File: config.mk
export PLATFORM = asap7
export DESIGN_NAME = seq_gen
export DESIGN_NICKNAME = d
export VERILOG_FILES = /design/src/rtl/seq_pkg.sv /design/src/rtl/seq_gen_shift.sv /design/src/rtl/seq_gen.sv
export SDC_FILE = /design/constraint.sdc
export NUM_CORES = 1
export LEC_CHECK = 0
export BUFFER_PORTS_ARGS = -buffer_cell BUFx4_ASAP7_75t_R
export CAP_MARGIN = 15
export CORE_MARGIN = 1.2
export CORE_UTILIZATION = 50
export CORNER = WC
export CTS_CLUSTER_DIAMETER = 8
export DETAILED_ROUTE_END_ITERATION = 10
export PLACE_DENSITY = 0.75
export SLEW_MARGIN = 20
export SYNTH_ARGS = -nofsm -noshare
export SYNTH_HDL_FRONTEND = slang
export SYNTH_SLANG_ARGS = --single-unit
File: constraint.sdc
# times in ps, capacitances in fF
create_clock -name clk -period 405 [get_ports clk]
set_input_delay 60.75 -clock clk [delete_from_list [all_inputs] [get_ports clk]]
set_output_delay 60.75 -clock clk [all_outputs]
set_load 5 [all_outputs]
File: src/rtl/seq_pkg.sv
// ---------------------------------------------------------------------------
// seq_pkg: declarations shared by the serial pattern transmitter (seq_gen)
// and the sequence detector on the receiving end of the link.
//   state_e      - transmitter FSM state encoding (2 bits)
//   SEQ_PAT_W    - default pattern length
//   SEQ_PATTERN  - default pattern, transmitted MSB first
//   idx_width()  - minimum index width for a count of n items (at least 1)
// ---------------------------------------------------------------------------
package seq_pkg;

    typedef enum logic [1:0] {
        ST_IDLE = 2'b00,
        ST_SEND = 2'b01,
        ST_GAP  = 2'b10,
        ST_FIN  = 2'b11
    } state_e;

    localparam int unsigned          SEQ_PAT_W   = 6;
    localparam logic [SEQ_PAT_W-1:0] SEQ_PATTERN = 6'b101010;

    // Bits needed to index n items; never narrower than one bit.
    function automatic int unsigned idx_width(input int unsigned n);
        return (n > 1) ? $clog2(n) : 1;
    endfunction

endpackage

File: src/rtl/seq_gen_shift.sv
// ---------------------------------------------------------------------------
// seq_gen_shift: combinational pattern indexer for seq_gen.
// Given the index of the bit currently on the wire and whether that bit is
// being accepted, produces the index and value of the bit to present next.
// The index wraps from 0 back to PAT_W-1 so repetitions chain seamlessly;
// whether a wrap actually starts a new repetition is decided by the caller.
// Ports:
//   bit_idx    in   IDX_W  index of the bit currently presented
//   advance    in   1      current bit accepted this cycle
//   last_c     out  1      current bit is the final bit of the pattern
//   next_idx_c out  IDX_W  index to present after this cycle
//   next_bit_c out  1      PATTERN[next_idx_c]
// ---------------------------------------------------------------------------
module seq_gen_shift
    import seq_pkg::*;
#(
    parameter int unsigned          PAT_W   = SEQ_PAT_W,
    parameter logic [PAT_W-1:0]     PATTERN = SEQ_PATTERN,
    parameter int unsigned          IDX_W   = idx_width(PAT_W)
) (
    input  logic [IDX_W-1:0] bit_idx,
    input  logic             advance,
    output logic             last_c,
    output logic [IDX_W-1:0] next_idx_c,
    output logic             next_bit_c
);

    assign last_c = (bit_idx == '0);

    // Step MSB -> LSB, wrapping to the MSB after bit 0.
    always_comb begin
        next_idx_c = bit_idx;
        if (advance) begin
            if (last_c) begin
                next_idx_c = IDX_W'(PAT_W - 1);
            end else begin
                next_idx_c = bit_idx - IDX_W'(1);
            end
        end
        next_bit_c = PATTERN[next_idx_c];
    end

endmodule

File: src/rtl/seq_gen.sv
// ---------------------------------------------------------------------------
// seq_gen: serial pattern transmitter. Sends PATTERN (MSB first) `reps`
// times over a 1-bit valid/ready stream, then pulses done for one cycle.
// Optional build macro: SEQ_GEN_GAP_EN inserts GAP_LEN idle cycles
// between consecutive repetitions (never after the final one).
// Ports:
//   clk      in   1      clock, rising edge
//   rst_n    in   1      asynchronous active-low reset
//   start    in   1      burst request, sampled only in IDLE
//   reps     in   REP_W  repetition count, captured with start
//   x        out  1      serial data bit
//   x_valid  out  1      x carries a valid bit
//   x_ready  in   1      sink accepts x when x_valid && x_ready
//   busy     out  1      burst in progress (acceptance to final beat)
//   done     out  1      one-cycle pulse after the final beat
// ---------------------------------------------------------------------------
module seq_gen
    import seq_pkg::*;
#(
    parameter int unsigned      PAT_W   = SEQ_PAT_W,
    parameter logic [PAT_W-1:0] PATTERN = SEQ_PATTERN,
    parameter int unsigned      REP_W   = 4,
    parameter int unsigned      GAP_LEN = 2
) (
    input  logic             clk,
    input  logic             rst_n,
    input  logic             start,
    input  logic [REP_W-1:0] reps,
    output logic             x,
    output logic             x_valid,
    input  logic             x_ready,
    output logic             busy,
    output logic             done
);

    localparam int unsigned IDX_W = idx_width(PAT_W);

    state_e             state_q,   state_d;
    logic [IDX_W-1:0]   bit_idx_q, bit_idx_d;
    logic [REP_W-1:0]   rep_cnt_q, rep_cnt_d;
    logic               x_q,       x_d;
    logic               x_valid_q, x_valid_d;
    logic               busy_q,    busy_d;
    logic               done_q,    done_d;

    logic               accept_c;
    logic               last_c;
    logic [IDX_W-1:0]   next_idx_c;
    logic               next_bit_c;

`ifdef SEQ_GEN_GAP_EN
    localparam int unsigned GAP_W = idx_width(GAP_LEN);
    logic [GAP_W-1:0]   gap_cnt_q, gap_cnt_d;
`else
    logic               unused_gap_len;
    assign unused_gap_len = ^GAP_LEN;
`endif

    assign accept_c = x_valid_q && x_ready;

    // Next-bit selection; advances only on an accepted beat.
    seq_gen_shift #(
        .PAT_W   (PAT_W),
        .PATTERN (PATTERN),
        .IDX_W   (IDX_W)
    ) u_shift (
        .bit_idx    (bit_idx_q),
        .advance    (accept_c),
        .last_c     (last_c),
        .next_idx_c (next_idx_c),
        .next_bit_c (next_bit_c)
    );

    // Next-state and registered-output computation.
    always_comb begin
        state_d   = state_q;
        bit_idx_d = bit_idx_q;
        rep_cnt_d = rep_cnt_q;
        x_d       = x_q;
        x_valid_d = x_valid_q;
        busy_d    = busy_q;
        done_d    = 1'b0;
`ifdef SEQ_GEN_GAP_EN
        gap_cnt_d = gap_cnt_q;
`endif

        case (state_q)
            ST_IDLE: begin
                if (start) begin
                    if (reps != '0) begin
                        rep_cnt_d = reps;
                        bit_idx_d = IDX_W'(PAT_W - 1);
                        x_d       = PATTERN[PAT_W-1];
                        x_valid_d = 1'b1;
                        busy_d    = 1'b1;
                        state_d   = ST_SEND;
                    end else begin
                        // Empty burst: acknowledge without sending anything.
                        done_d = 1'b1;
                    end
                end
            end

            ST_SEND: begin
                // Without an accepted beat everything holds (x stable on stall).
                if (accept_c) begin
                    if (!last_c) begin
                        bit_idx_d = next_idx_c;
                        x_d       = next_bit_c;
                    end else if (rep_cnt_q > REP_W'(1)) begin
                        rep_cnt_d = rep_cnt_q - REP_W'(1);
                        bit_idx_d = next_idx_c;
`ifdef SEQ_GEN_GAP_EN
                        if (GAP_LEN == 0) begin
                            x_d = next_bit_c;
                        end else begin
                            x_d       = 1'b0;
                            x_valid_d = 1'b0;
                            gap_cnt_d = GAP_W'(GAP_LEN - 1);
                            state_d   = ST_GAP;
                        end
`else
                        x_d = next_bit_c;
`endif
                    end else begin
                        x_d       = 1'b0;
                        x_valid_d = 1'b0;
                        busy_d    = 1'b0;
                        done_d    = 1'b1;
                        state_d   = ST_FIN;
                    end
                end
            end

            ST_GAP: begin
`ifdef SEQ_GEN_GAP_EN
                // Idle cycles are counted regardless of x_ready.
                if (gap_cnt_q == '0) begin
                    x_d       = PATTERN[PAT_W-1];
                    x_valid_d = 1'b1;
                    state_d   = ST_SEND;
                end else begin
                    gap_cnt_d = gap_cnt_q - GAP_W'(1);
                end
`else
                state_d = ST_IDLE;
`endif
            end

            ST_FIN: begin
                state_d = ST_IDLE;
            end

            default: begin
                state_d = ST_IDLE;
            end
        endcase
    end

    // State and output registers.
    always_ff @(posedge clk or negedge rst_n) begin
        if (!rst_n) begin
            state_q   <= ST_IDLE;
            bit_idx_q <= '0;
            rep_cnt_q <= '0;
            x_q       <= 1'b0;
            x_valid_q <= 1'b0;
            busy_q    <= 1'b0;
            done_q    <= 1'b0;
        end else begin
            state_q   <= state_d;
            bit_idx_q <= bit_idx_d;
            rep_cnt_q <= rep_cnt_d;
            x_q       <= x_d;
            x_valid_q <= x_valid_d;
            busy_q    <= busy_d;
            done_q    <= done_d;
        end
    end

`ifdef SEQ_GEN_GAP_EN
    // Inter-repetition idle counter.
    always_ff @(posedge clk or negedge rst_n) begin
        if (!rst_n) begin
            gap_cnt_q <= '0;
        end else begin
            gap_cnt_q <= gap_cnt_d;
        end
    end
`endif

    assign x       = x_q;
    assign x_valid = x_valid_q;
    assign busy    = busy_q;
    assign done    = done_q;

endmodule

==> results of run 1 <==
[final timing paths]
check	start	endpoint	slack [ps]	cells after the start
min reg2reg	x	x	82	1
max in group asynchronous	rst_n	bit_idx_q[0]	362	2
min in group clk	reps[3]	rep_cnt_q[3]	37	3
max reg2reg	state_q[0]	rep_cnt_q[3]	15	7
max	state_q[0]	rep_cnt_q[3]	15	7
min	rst_n	rep_cnt_q[1]	21	2
[power groups by stage]
stage,Sequential (mW),Combinational [mW],Clock (mW)
finish,0.0525,0.105,0.0216
global route,0.0535,0.111,0.0226
CTS,0.0526,0.105,0.0219
detailed placement,0.0533,0.105,0
global placement,0.0532,0.104,0
floorplan,0.0548,0.0800,0
[cell families (layout without fill, tap and decap cells)]
family | Yosys count | count (layout) | synth area share (%)
AOI/OAI and AO/OA | 26 | 26 | 26.7
buffers and inverters | 11 | 34 | 5.79
DFF | 12 | 12 | 43.0
other | 1 | 12 | 0.413
and+or+nand+nor | 27 | 27 | 24.1
[final cells by class]
class,count,area (µm²),share of cell area [%]
inverters,9,0.394,2.79
well taps,32,0.933,6.60
flip-flops and latches,12,4.55,32.2
repair buffers,21,1.95,13.8
tie cells,12,0.525,3.72
multi-input cells,53,5.38,38.1
clock buffers,4,0.394,2.79
[worst max-delay path: cells and delay by family, from the launching register on]
kind / cells / cell delay, ps
compound gates: 2 / 73
buf+inv: 3 / 117
flops: 1 / 98
simple gates: 2 / 72
[per-stage QoR]
| step | worst slack (ps) | hold WS (ps) | area [µm²] | cells | power, mW |
|---|---|---|---|---|---|
| 2_1_floorplan | 9.95 | 32.5 | 11.1 | 88 | 0.135 |
| 3_3_place_gp | 8.98 | 69.3 | 13.7 | 138 | 0.157 |
| 3_5_place_dp | 3.63 | 69.6 | 13.7 | 138 | 0.158 |
| 4_1_cts | 14.4 | 19.8 | 14.1 | 143 | 0.180 |
| 5_1_grt | 0.867 | 20.3 | 14.1 | 143 | 0.187 |
| 6_report | 14.5 | 20.5 | 14.1 | 143 | 0.179 |
[cells in the final DEF (no fill, tap or decap), drive strengths merged]
cell type,n
BUF,25
DFFASRHQN,12
TIEHI,12
AO21,11
NAND2,10
INV,9
AND3,5
OAI22,4
AOI21,4
OR3,3
AND2,3
OA211,3
OR4,2
AND4,2
OA21,2
NAND3,1
OAI21,1
AOI22,1
NOR2,1
[layer usage]
metal	vias up	GRT usage [%]	wire, µm
M2	441	11.9	72
M1	325	-	-
M4	14	1.60	16
M7	-	0	0
M5	0	3.80	14
M3	41	11.1	99
M6	0	0	0
[state kept, by name, summed over array words and instances, names as in the netlist]
| name | cells |
|---|---|
| state_q | 2 |
| rep_cnt_q | 4 |
| x | 1 |
| bit_idx_q | 3 |
| busy | 1 |
| done | 1 |
==> impl_metrics.csv, run 1 <==
group,metric,value,unit
worst_setup_path,critPathCaptureType,"flop",
drt,wl_per_cell,1.42,µm
global_route,grt_usage,5.77,%
global_route,grt_pass1_wl,353,µm
final_layout,area_delta_synth_final,33.5,%
synthesis,yosysMostFrequentCell,"DFFASRHQNx1",
drt,antenna_left,0,
pwr,max-vdd-ir-drop,4.14,mV
clock_network,ctsResizeCount,0,
timing,fmax,2560,MHz
timing,tightestPinTransition,117,ps
synthesis,yosys_warnings,1,
clock_network,cts_setup_buffers,0,
worst_setup_path,path_class,"flop to flop",
global_route,grt_pass1_vias,797,
pwr,combPwrFrac,58.6,%
final_layout,drive_gt1_share,30.6,%
synthesis,synth.distinct_cells,21,
worst_setup_path,crit_slowest_cell,"DFFASRHQNx1",
clock_network,cts_sinks,12,
place,io_buffers,11,
die,io_pins,12,
timing,grt_setup_unrepaired,"false",
worst_setup_path,crit_path_frequent_cell,"BUFx3",
timing,setup_violations,0,
run_status,outcome,"completed",
worst_setup_path,start_kind,"flop",
timing,hold_viol,0,
clock_network,insertion_delay,61,ps
timing,finalCritPeriodShare,96.4,%
drt,route.detailed.drc,0,
timing,relSlewSlack,63.6,%
synthesis,netlist_instances,77,
clock_network,clock_path_buffers,2,
synthesis,ys_seq_area_share,43.0,%
drt,vias,821,
drt,routed_wl,203,µm
timing,finalCriticalPeriod,390,ps
place,gp_congestion,0.483,
timing,drv_slew,0,
pwr,swShare,41.9,%
final_layout,nNetsFinal,120,
clock_network,htreeDepth,1,
die,rows,16,
place,dpl.hpwl,164,µm
clock_network,cts-root-buf,"BUFx2",
worst_setup_path,cp_max_fo,6,
flow_run,maxCapViolations,0,
pwr,switching_power,75.0,µW
pwr,power_density,12700,mW/mm²
worst_setup_path,cp.arrival,422,ps
drt,first_pass_iters,2,
timing,setup_tns,0,ps
final_layout,diodes,0,
final_layout,nFillCells,119,
worst_setup_path,slowest_delay,98,ps
die,dieArea,49.0,µm²
die,die_w,7.00,µm
synthesis,avgSynthCellArea,0.137,µm²
synthesis,synth_area_leader_cell,"DFFASRHQNx1",
synthesis,ys_top_cells_by_area,"DFFASRHQNx1, AO21x1, NAND2x1",
final_layout,post-route-util,72.1,%
timing,clock-skew-final,5.12,ps
synthesis,ys.flop_type,"DFFASRHQNx1",
clock_network,cts_tree,"built",
clock_network,cts_hold_buf,1,
die,die-height,7.00,µm
pwr,internal_power,104,µW
drt,vias_per_cell,5.74,
pwr,pwr-share-clk,12.1,%
clock_network,cts_made_buffers,3,
global_route,gr-total-overflow,0,
global_route,grt_max_degree,13,
die,start_util,54.0,%
worst_setup_path,crit_chain,"INVx1, AND3x1, OA211x2, BUFx3, NAND2x2, BUFx3, OAI22x1",
synthesis,yosys.area.top_type_share,43.0,%
hold_path,hp-class,"input port to async pin",
synthesis,synthTopCellsByCount,"DFFASRHQNx1, AO21x1, INVx1, NAND2x1, AND3x1",
synthesis,ys_async_sr_fraction,100,%
pwr,p_leak,130,nW
worst_setup_path,critPathRequiredTime,437,ps
synthesis,synth_area,10.6,µm²
drt,dr.first_iter.drc_count,17,
synthesis,synth-seq-cells,12,
clock_network,clk_pin_slew_worst_paths,36,ps
pwr,p_seq_share,29.3,%
die,core,19.6,µm²
No activity file was read; power rests on OpenSTA's default activity.
==> inputs of run 2 (changes only) <==
- ABC_CLOCK_PERIOD_IN_PS: not set -> 405
- PLACE_DENSITY: 0.75 -> 0.72
==> impl_metrics.csv, run 2 (same netlist as run 1, synthesis figures left out) <==
group,metric,value,unit
run_status,outcome,"completed",
timing,setup_tns,0,ps
drt,vias,829,
timing,tightestPinTransition,117,ps
final_layout,area_delta_synth_final,34.6,%
pwr,total_power,179,µW
pwr,p_seq_share,28.6,%
worst_setup_path,cp_max_fo,8,
worst_setup_path,critPathBufInv,2,
timing,fmax,2730,MHz
worst_setup_path,reg2reg_depth,6,
final_layout,layout_common_cells,"BUFx2, DFFASRHQNx1, TIEHIx1",
clock_network,clk_pin_slew_worst_paths,37,ps
final_layout,largest_register,"rep_cnt_q",
drt,vias_per_cell,5.72,
die,rows,16,
final_layout,diodes,0,
drt,wl_m3,100,µm
worst_setup_path,crit_chain,"BUFx2, AO21x1, OA211x2, BUFx6f, AO21x1, NAND2x1",
timing,layout_setup_ws,38.8,ps
drt,route.detailed.drc,0,
final_layout,final_cell_count_no_fill,145,
die,io_pins,12,
timing,drv_slew,0,
pwr,internal_power,104,µW
clock_network,insertion_delay,61,ps
drt,wl_per_cell,1.40,µm
place,pre_cts_slack,-1.42,ps
pwr,p_leak,131,nW
final_layout,nFillCells,98,
clock_network,clock_path_buffers,2,
final_layout,largest_register_ff_count,4,
worst_setup_path,crit_path_frequent_cell,"AO21x1",
timing,clock-skew-final,5.67,ps
die,core,19.6,µm²
final_layout,drive_gt1_share,31.9,%
die,die_w,7.00,µm
worst_setup_path,path_class,"flop to flop",
die,start_util,54.0,%
clock_network,cts_tree,"built",
drt,dr_wl_m4,21,µm
final_layout,post-route-util,72.7,%
worst_setup_path,startpoint,"state_q[0]",
worst_setup_path,r2r_start,"state_q[0]",
clock_network,cts_sinks,12,
worst_setup_path,r2r_setup_slack,39,ps
timing,hold_ws,18.9,ps
pwr,pwr-share-clk,12.0,%
pwr,switching_power,75.1,µW
worst_setup_path,worstReg2RegEnd,"bit_idx_q[2]",
final_layout,final_common_cell,"BUFx2",
timing,hold_viol,0,
worst_setup_path,critical_path.top_delay_family,"compound AO/OA/AOI/OAI gates",
place,gp_congestion,0.504,
worst_setup_path,cp.arrival,400,ps
place,dpl.hpwl,167,µm
timing,finalCriticalPeriod,366,ps
clock_network,cts-root-buf,"BUFx2",
final_layout,reg.largest.list,"rep_cnt_q: 4 flops, bit_idx_q: 3 flops, state_q: 2 flops",
drt,m2Wirelength,75,µm
flow_run,maxCapViolations,0,
global_route,grt_pass1_vias,779,
timing,grt_setup_unrepaired,"false",
die,die-height,7.00,µm
clock_network,htreeDepth,1,
timing,setup_violations,0,
clock_network,cts_setup_buffers,0,
timing,finalCritPeriodShare,90.4,%
drt,routed_wl,203,µm
place,post-place-cells,140,
global_route,grt_pass1_wl,352,µm
place,io_buffers,11,
timing,relSlewSlack,63.6,%
worst_setup_path,crit_slowest_cell,"DFFASRHQNx1",
die,dieArea,49.0,µm²
hold_path,hp-class,"input port to async pin",
pwr,swShare,41.9,%
drt,antenna_left,0,
pwr,max-vdd-ir-drop,4.58,mV
worst_setup_path,critPathCaptureType,"flop",
pwr,power_density,12600,mW/mm²
clock_network,cts_made_buffers,3,
final_layout,finalInstanceArea,14.2,µm²
worst_setup_path,critPathRequiredTime,439,ps
global_route,gr-total-overflow,0,
drt,first_pass_iters,2,
drt,dr.first_iter.drc_count,26,
pwr,combPwrFrac,59.3,%
worst_setup_path,slowest_delay,97,ps
place,post_dp_cell_area,13.8,µm²
global_route,grt_usage,5.58,%
worst_setup_path,start_kind,"flop",
final_layout,nNetsFinal,122,
clock_network,ctsResizeCount,0,
global_route,grt_max_degree,13,
==> run 2: cell types whose count changed in the layout (fill, tap and decap cells not counted) <==
| cell | change |
|---|---|
| BUFx3 | -2 |
| BUFx2 | +4 |
==> run 2: power by group through the flow <==
stage / registers [mW] / clock network, mW / logic (mW)
floorplan: 0.0548 / 0 / 0.0800
global placement: 0.0519 / 0 / 0.105
detailed placement: 0.0520 / 0 / 0.106
CTS: 0.0513 / 0.0215 / 0.106
global route: 0.0521 / 0.0222 / 0.113
finish: 0.0513 / 0.0215 / 0.106
==> run 2: per-layer routing <==
metal / up-vias / part of all wire, % / global-route usage [%]
M1: 329 / - / -
M2: 447 / 37 / 12.0
M3: 43 / 49 / 10.7
M4: 10 / 10 / 2.69
M5: 0 / 2.5 / 1.90
M6: 0 / 0 / 0
M7: - / 0 / 0
==> run 2: worst reg2reg max path, stage by stage (launching register included) <==
cell and delay [ps]:
DFFASRHQNx1 97, BUFx2 44, AO21x1 41, OA211x2 65, BUFx6f 40, AO21x1 36
NAND2x1 17
==> run 2: cell type report <==
class | instances | area [µm²] | share of cell area [%]
clock buffer | 4 | 0.394 | 2.76
inverter | 9 | 0.394 | 2.76
multi-input combinational | 53 | 5.38 | 37.8
sequential | 12 | 4.55 | 31.9
tap | 32 | 0.933 | 6.55
tie | 12 | 0.525 | 3.68
timing repair buffer | 23 | 2.07 | 14.5
==> run 2: worst max-delay path by stage <==
stage / slack, ps / endpoint / cells after the start
after floorplan: 10 / rep_cnt_q[0] / 6
after global placement: 2 / rep_cnt_q[2] / 7
after detailed placement: -1 / bit_idx_q[2] / 7
after CTS: 39 / bit_idx_q[2] / 6
after global routing: 27 / bit_idx_q[2] / 6
final: 39 / bit_idx_q[2] / 6
==> run 2: what timing repair did <==
action	4_1_cts	5_1_grt
endpoints found under the hold margin	7	0
hold buffers	1	0
setup endpoints to repair	0	0
